===== src/rtl/acc_sequencer.sv =====
// Fetch/decode/execute sequencer: fetches opcode/argument bytes over req/ack, owns pc,
// and issues one-cycle accumulator-control strobes from registered outputs.
module acc_sequencer (
  input  logic       clk,
  input  logic       rst_n,
  input  logic       run,
  input  logic [7:0] instr,
  input  logic       mem_ack,
  input  logic       carry,
  output logic       mem_req,
  output logic [7:0] pc,
  output logic [7:0] imm,
  output logic       jump,
  output logic       jumpC,
  output logic       sin,
  output logic       InA,
  output logic       twone,
  output logic       out_we,
  output logic       halted,
  output logic       illegal
);

  typedef enum logic [2:0] {
    S_IDLE,
    S_FETCH,
    S_DECODE,
    S_FETCH_ARG,
    S_EXEC,
    S_HALT
  } state_t;

  localparam logic [3:0] OP_LDI = 4'h1;
  localparam logic [3:0] OP_IN  = 4'h2;
  localparam logic [3:0] OP_ADD = 4'h3;
  localparam logic [3:0] OP_JMP = 4'h4;
  localparam logic [3:0] OP_JC  = 4'h5;
  localparam logic [3:0] OP_OUT = 4'h6;
  localparam logic [3:0] OP_HLT = 4'hF;

  state_t     state_q, state_d;
  logic [7:0] pc_q, pc_d;
  logic [3:0] opcode_q, opcode_d;
  logic [7:0] imm_q, imm_d;
  logic       mem_req_q, mem_req_d;
  logic       jump_q, jump_d;
  logic       jumpC_q, jumpC_d;
  logic       sin_q, sin_d;
  logic       InA_q, InA_d;
  logic       twone_q, twone_d;
  logic       out_we_q, out_we_d;
  logic       halted_q, halted_d;
  logic       illegal_q, illegal_d;
  logic       ack;

  // An ack only counts while a request is actually outstanding.
  assign ack = mem_req_q & mem_ack;

  always_comb begin
    state_d   = state_q;
    pc_d      = pc_q;
    opcode_d  = opcode_q;
    imm_d     = imm_q;
    jump_d    = 1'b0;
    jumpC_d   = 1'b0;
    sin_d     = 1'b0;
    InA_d     = 1'b0;
    twone_d   = 1'b0;
    out_we_d  = 1'b0;
    illegal_d = 1'b0;

    case (state_q)
      S_IDLE: begin
        if (run) state_d = S_FETCH;
      end
      S_FETCH: begin
        if (ack) begin
          opcode_d = instr[7:4];
          pc_d     = pc_q + 8'd1;
          state_d  = S_DECODE;
        end
      end
      S_DECODE: begin
        case (opcode_q)
          OP_LDI, OP_JMP, OP_JC: state_d = S_FETCH_ARG;
          OP_HLT:                state_d = S_HALT;
          default:               state_d = S_EXEC;
        endcase
      end
      S_FETCH_ARG: begin
        if (ack) begin
          imm_d   = instr;
          pc_d    = pc_q + 8'd1;
          state_d = S_EXEC;
        end
      end
      S_EXEC: begin
        state_d = S_FETCH;
        if (opcode_q == OP_JMP || (opcode_q == OP_JC && carry)) pc_d = imm_q;
      end
      S_HALT: state_d = S_HALT;
      default: state_d = S_IDLE;
    endcase

    // Strobes are registered, so they are computed on the way into EXEC.
    if (state_d == S_EXEC) begin
      case (opcode_q)
        4'h0:    ;
        OP_LDI:  InA_d    = 1'b1;
        OP_IN:   sin_d    = 1'b1;
        OP_ADD:  twone_d  = 1'b1;
        OP_JMP:  jump_d   = 1'b1;
        OP_JC:   jumpC_d  = 1'b1;
        OP_OUT:  out_we_d = 1'b1;
        OP_HLT:  ;
        default: illegal_d = 1'b1;
      endcase
    end

    mem_req_d = (state_d == S_FETCH) || (state_d == S_FETCH_ARG);
    halted_d  = (state_d == S_HALT);
  end

  always_ff @(posedge clk or negedge rst_n) begin
    if (!rst_n) begin
      state_q   <= S_IDLE;
      pc_q      <= 8'h00;
      opcode_q  <= 4'h0;
      imm_q     <= 8'h00;
      mem_req_q <= 1'b0;
      jump_q    <= 1'b0;
      jumpC_q   <= 1'b0;
      sin_q     <= 1'b0;
      InA_q     <= 1'b0;
      twone_q   <= 1'b0;
      out_we_q  <= 1'b0;
      halted_q  <= 1'b0;
      illegal_q <= 1'b0;
    end else begin
      state_q   <= state_d;
      pc_q      <= pc_d;
      opcode_q  <= opcode_d;
      imm_q     <= imm_d;
      mem_req_q <= mem_req_d;
      jump_q    <= jump_d;
      jumpC_q   <= jumpC_d;
      sin_q     <= sin_d;
      InA_q     <= InA_d;
      twone_q   <= twone_d;
      out_we_q  <= out_we_d;
      halted_q  <= halted_d;
      illegal_q <= illegal_d;
    end
  end

  assign mem_req = mem_req_q;
  assign pc      = pc_q;
  assign imm     = imm_q;
  assign jump    = jump_q;
  assign jumpC   = jumpC_q;
  assign sin     = sin_q;
  assign InA     = InA_q;
  assign twone   = twone_q;
  assign out_we  = out_we_q;
  assign halted  = halted_q;
  assign illegal = illegal_q;

endmodule


===== config.mk =====
export PLATFORM = ihp-sg13g2
export DESIGN_NAME = acc_sequencer
export DESIGN_NICKNAME = d
export VERILOG_FILES = /design/src/rtl/acc_sequencer.sv
export SDC_FILE = /design/constraint.sdc
export NUM_CORES = 1
export LEC_CHECK = 0
export BUFFER_PORTS_ARGS = -buffer_cell sg13g2_buf_4
export CAP_MARGIN = 40
export CORE_MARGIN = 20
export CORE_UTILIZATION = 32
export CTS_CLUSTER_DIAMETER = 40
export CTS_CLUSTER_SIZE = 6
export DETAILED_ROUTE_END_ITERATION = 16
export GPL_TIMING_DRIVEN = 0
export REMOVE_ABC_BUFFERS = 1
export SYNTH_ARGS = -nofsm -noshare
export SYNTH_HDL_FRONTEND = slang
export SYNTH_SLANG_ARGS = --single-unit

===== constraint.sdc =====
create_clock -name clk -period 2.9 [get_ports clk]
set_input_delay 0.29 -clock clk [delete_from_list [all_inputs] [get_ports clk]]
set_output_delay 0.29 -clock clk [all_outputs]
set_load 0.02 [all_outputs]

==> flow_summary.yaml, run 1 <==
global_route:
  grt_pass1_vias: 1337
  grt_overflow: 0
  grt_usage_pct: 4.300
  antenna_found_initial: 0
  grt_pass1_wl_um: 8647
  grt_max_degree: 9
logic_synthesis:
  syn_area_per_cell_um2: 18.59
  synthFlopType: "dfrbpq_1"
  ys_ff_latch: 32
  yosys_warnings: 1
  synthCells: 164
  netlist_area_um2: 3048
  ys_seq_area_share_pct: 51.43
  synth_cell_type_count: 34
floorplanning:
  rows: 25
  ios: 38
  core-area_um2: 9208
  die_x_um: 137.6
  die_h_um: 137.6
  start_util_pct: 33.10
  dieArea_um2: 18930
  taps: 0
worst_setup_path:
  start_kind: "flip-flop"
  cp.required_ps: 3010
  rr_worst_depth: 8
  cp-end-kind: "flip-flop"
  critical_path_class: "flip-flop to flip-flop"
  reg2reg_slack_ps: 1260
  rr_startpoint: "state_q[0]"
  arrival_ps: 1750
  critical_path.max_fanout: 8
  r2r-end: "imm[7]"
sta:
  finalCritPeriodShare_pct: 56.69
  rsz0062_at_grt: "false"
  finalHoldViolations: 0
  tightest_slew_ps: 263.1
  finalMaxSlewViolations: 0
  setup_violations: 0
  fin_setup_tns_ps: 0
  fanout_violations: 0
  finalClockSkew_ps: 4.099
  period_needed_ps: 1644
  maxSlewHeadroom_pct: 89.51
  holdWs_ps: 253.6
  setup_ws_ps: 1256
  clock.fmax_ghz: 0.6083
clock_network:
  htreeDepth: 3
  numCtsBuffers: 9
  post-cts-setup-buffers: 0
  clk_pin_slew_ps: 40
  cts_root_buf: "buf_4"
  postCtsResizedCells: 0
  cts_buffer_depth: 2
  cts_hold_buf: 0
  cts_tree: "built"
  clock_latency_ps: 220
  cts_sinks: 32
cells_and_area:
  nNetsFinal: 234
  final_cell_mix: "buf_4 (46), dfrbpq_1 (32), o21ai_1 (21)"
  layout_commonest_cell: "buf_4"
  antenna_cells: 0
  synthToLayoutAreaGrowth_pct: 18.75
  fillers: 589
  drive_above_1_share_pct: 24.20
route:
  initialDrtViolationCount: 56
  route.detailed.drc: 0
  first_pass_iters: 4
  wl_um: 5690
  detail-route-antenna-nets: 0
  wl_per_cell_um: 25.98
  num_vias: 1302
  vias_per_cell: 5.945
flow_run:
  drv_cap: 0
placed_design:
  place_worst_setup_slack_ps: 1268
  numPortBuffers: 37
  gp_congestion: 0.5217
  place_hpwl_um: 4357
min_path:
  whs_endpoint: "imm[0]"
  hold_depth: 2
  hp-class: "input pin to flip-flop"
  min_from: "instr[0]"
power_and_ir_drop:
  vdd_drop_max_mv: 2.834
  power_mw: 1.821
  power.density_nw_per_um2: 503.1
  leakage_nw: 368.2
status:
  status: "completed"
layout make-up:
cell class / count / area, µm² / area share (%)
sequential: 32 / 1568 / 43.31
clock buffer: 9 / 130.6 / 3.609
timing repair buffer: 57 / 682.2 / 18.85
inverter: 11 / 59.88 / 1.654
multi-input combinational: 110 / 1179 / 32.58
worst max-delay path, stage by stage, from the launching register on:
cell	delay (ps)
dfrbpq_1	170
buf_1	120
buf_1	180
nand2b_2	180
nor2_2	130
buf_1	220
nand2_2	120
buf_1	220
mux2_1	180
through the flow:
stage | util [%] | cells | instance area, µm²
global route | 39.31 | 219 | 3620
floorplan | - | 153 | 2807
global placement | 36.32 | 190 | 3344
CTS | 39.31 | 219 | 3620
finish | 39.31 | 219 | 3620
detailed placement | 37.89 | 210 | 3489
cell usage after synthesis, types with 5 or more instances:
cell type,instances,area (µm²)
dfrbpq_1,32,1568
nand2b_1,5,45.36
nor3_1,5,45.36
a22oi_1,7,75.94
nand2_1,10,72.58
mux2_1,12,217.7
o21ai_1,21,190.5
nor2_1,7,50.80
a21oi_1,5,45.36
inv_1,11,59.88
nand3_1,7,63.50
flip-flops by register name (all words and copies together), names as in the netlist, 3 cells and up:
name,flops
pc,8
state_q,3
imm,8
opcode_q,4
kinds of logic (layout without fill, tap and decap cells):
group	Yosys count	in the layout	share of synthesized area [%]
AOI/OAI and AO/OA	36	36	11.54
DFF	32	32	51.43
muxes	12	12	7.143
and+or+nand+nor	61	61	19.53
buffers and inverters	22	77	9.882
xor gates and xnor gates	1	1	0.4762
power by group:
| group | total, mW | internal (mW) | switching (mW) |
|---|---|---|---|
| clock | 0.211 | 0.113 | 0.0974 |
| sequential | 0.929 | 0.839 | 0.0895 |
| combinational | 0.682 | 0.319 | 0.362 |
| total | 1.82 | 1.27 | 0.549 |
how the worst max path moves through the flow:
stage                     startpoint  endpoint  slack [ps]  cells past startpoint
after floorplan              mem_ack    imm[1]        1790                      4
after global placement       mem_ack    imm[3]        1510                      5
final                     state_q[0]    imm[7]        1260                      8
after detailed placement  state_q[0]    imm[7]        1270                      8
after CTS                 state_q[0]    imm[7]        1250                      8
after global routing      state_q[0]    imm[7]        1140                      8
layer usage:
| layer | vias to the layer above | GRT usage (%) | wire [µm] |
|---|---|---|---|
| Metal1 | 717 | - | - |
| Metal2 | 571 | 10.15 | 2978 |
| Metal3 | 14 | 7.354 | 2670 |
| Metal4 | 0 | 0 | 42 |
| Metal5 | - | 0 | 0 |
Note: power is estimated with default switching activity, not from simulation.
==> run 2: changes to the inputs <==
ABC_AREA = 1   (was not set)
clock period = 1.5 ns   (was 2.9 ns; I/O delays follow)
==> run 2 against run 1 <==
Effect of this change: via count down 6.1%; synthesized cell count down 2.4%; sequential cell count unchanged; clock skew about the same; first-iteration DRC count up 7.1%; sequential power up 88%; non-clock buffer count down 10; combinational power up 52%; critical path type unchanged; register-to-register slack worse by 1100 ps; core utilization up 3.8 points; clock-buffer cell count unchanged; cell area down 5.1%.
==> flow_summary.yaml, run 2 <==
power_and_ir_drop:
  switching_share_pct: 29.38
  seqPwrFrac_pct: 54.6
  intPower_mw: 2.258
  power.density_nw_per_um2: 930.5
  comb_power_share_pct: 32.4
  leakage_nw: 302.1
  p_clk_share_pct: 13.0
  vdd_drop_max_mv: 6.040
  switching_power_mw: 0.9394
route:
  route.detailed.drc: 0
  num_vias: 1222
  first_pass_iters: 4
  vias_per_cell: 5.737
  wl_um: 5393
  detail-route-antenna-nets: 0
  wl_per_cell_um: 25.32
  initialDrtViolationCount: 60
logic_synthesis:
  synth_top_area_cell: "dfrbpq_1"
  yosysMostFrequentCell: "dfrbpq_1"
  yosys_warnings: 1
  synthFlopType: "dfrbpq_1"
  synthMuxAreaShare_pct: 4.661
  synth_compound_area_share_pct: 7.653
  synthCells: 160
  synth_cell_type_count: 26
  yosys.area_share.simple_pct: 25.03
  netlist_area_um2: 2725
  synth_comb_area_leader: "simple AND/OR/NAND/NOR gates"
  ys_ff_latch: 32
  synth_top_area_share_pct: 57.53
  synth_area_leaders: "dfrbpq_1 (58%), nand2_1 (6.9%), mux2_1 (4.7%), nor2_1 (4.0%), a21oi_1 (3.3%)"
  synth_common_cells: "dfrbpq_1 (32), nand2_1 (26), nor2_1 (15)"
  synth_xor_area_share_pct: 0
  syn_area_per_cell_um2: 17.03
  ys_seq_area_share_pct: 57.53
sta:
  holdWs_ps: 91.67
  finalCritPeriodShare_pct: 89.32
  finalClockSkew_ps: 3.882
  setup_violations: 0
  finalHoldViolations: 0
  maxSlewHeadroom_pct: 89.84
  tightest_slew_ps: 254.6
  period_needed_ps: 1340
  fanout_violations: 0
  rsz0062_at_grt: "false"
  clock.fmax_ghz: 0.7463
  fin_setup_tns_ps: 0
  finalMaxSlewViolations: 0
floorplanning:
  taps: 0
  ios: 38
  dieArea_um2: 17500
  die_x_um: 132.3
  rows: 23
  die_h_um: 132.3
  start_util_pct: 34.19
  core-area_um2: 7971
placed_design:
  place_inst: 204
  place_hpwl_um: 4153
  placed_area_um2: 3304
  gp_congestion: 0.4959
  numPortBuffers: 37
cells_and_area:
  utilization_pct: 43.11
  antenna_cells: 0
  final_cell_mix: "buf_4 (46), dfrbpq_1 (32), nand2_1 (26)"
  layout_commonest_cell: "buf_4"
  drive_above_1_share_pct: 30.52
  instances_no_fill: 213
  fillers: 498
  synthToLayoutAreaGrowth_pct: 26.10
  post-route-cell-area_um2: 3436
  nNetsFinal: 228
clock_network:
  cts_root_buf: "buf_4"
  cts_sinks: 32
  clock_latency_ps: 220
  numCtsBuffers: 9
  postCtsResizedCells: 0
  clk_pin_slew_ps: 40
  cts_hold_buf: 0
  htreeDepth: 3
  cts_buffer_depth: 2
  cts_tree: "built"
  post-cts-setup-buffers: 0
min_path:
  min_from: "instr[6]"
  hp-class: "input pin to flip-flop"
  hold_depth: 3
  whs_endpoint: "opcode_q[2]"
worst_setup_path:
  critPathSlowestCell: "dfrbpq_1"
  critical_path.max_fanout: 8
  cp.required_ps: 1610
  rr_startpoint: "state_q[2]"
  slowest_delay_ps: 240
  arrival_ps: 1450
  cp-end-kind: "flip-flop"
  crit_chain: "inv_4 > nand2_2 > buf_1 > nor2_2 > nand2_1 > buf_2 > nand2_2 > nor2_2 > nand3_1 > nand2b_1"
  critical_path_class: "flip-flop to flip-flop"
  reg2reg_slack_ps: 160
  rr_worst_depth: 10
  start_kind: "flip-flop"
  r2r-end: "mem_req"
global_route:
  grt_overflow: 0
  grt_pass1_wl_um: 8452
  grt_pass1_vias: 1277
  grt_usage_pct: 4.628
  antenna_found_initial: 0
  grt_max_degree: 9
status:
  status: "completed"
flow_run:
  drv_cap: 0
-- run 2: routing by layer --
| metal | routed length (µm) | share of wire, % | vias to the layer above | global-route usage [%] |
|---|---|---|---|---|
| Metal1 | - | - | 658 | - |
| Metal2 | 2871 | 53 | 550 | 11.81 |
| Metal3 | 2490 | 46 | 14 | 7.263 |
| Metal4 | 31 | 0.57 | 0 | 0 |
| Metal5 | 0 | 0 | - | 0 |
-- run 2: area by class of cell --
cell class,instances,area (µm²),share of cell area [%]
multi-input combinational,108,1018,29.62
sequential,32,1568,45.62
inverter,17,108.9,3.168
clock buffer,9,130.6,3.801
timing repair buffer,47,611.5,17.79
-- run 2: per-stage QoR --
step           total power, mW  setup slack [ps]
4_1_cts                  3.231             39.09
3_5_place_dp             2.805             54.44
6_report                 3.198             160.1
5_1_grt                  3.385             38.29
3_3_place_gp             2.757             106.8
2_1_floorplan            2.325             372.7
-- run 2: cell families (layout without fill, tap and decap cells) --
group                  count (synthesis)  count (layout)
DFF                                   32              32
and+or+nand+nor                       79              79
muxes                                  7               7
AOI/OAI and AO/OA                     22              22
buffers and inverters                 20              73
-- run 2: worst max-delay path by stage --
stage,start,end,depth (start not counted)
6_report,state_q[2],mem_req,10
5_1_grt,state_q[2],twone,9
3_5_place_dp,state_q[2],mem_req,10
2_1_floorplan,state_q[2],jumpC,9
4_1_cts,state_q[2],mem_req,10
3_3_place_gp,state_q[2],out_we,9
-- run 2: power groups by stage --
stage	Sequential [mW]	Combinational [mW]	Clock, mW
floorplan	1.84	0.489	0
global placement	1.75	1.01	0
detailed placement	1.76	1.04	0
CTS	1.75	1.05	0.429
global route	1.78	1.14	0.461
finish	1.75	1.04	0.415
-- run 2: worst max-delay path: cells and delay by family, from the launching register on --
family | cells | cell delay, ps
buf+inv | 3 | 420
flops | 1 | 240
simple gates | 7 | 560
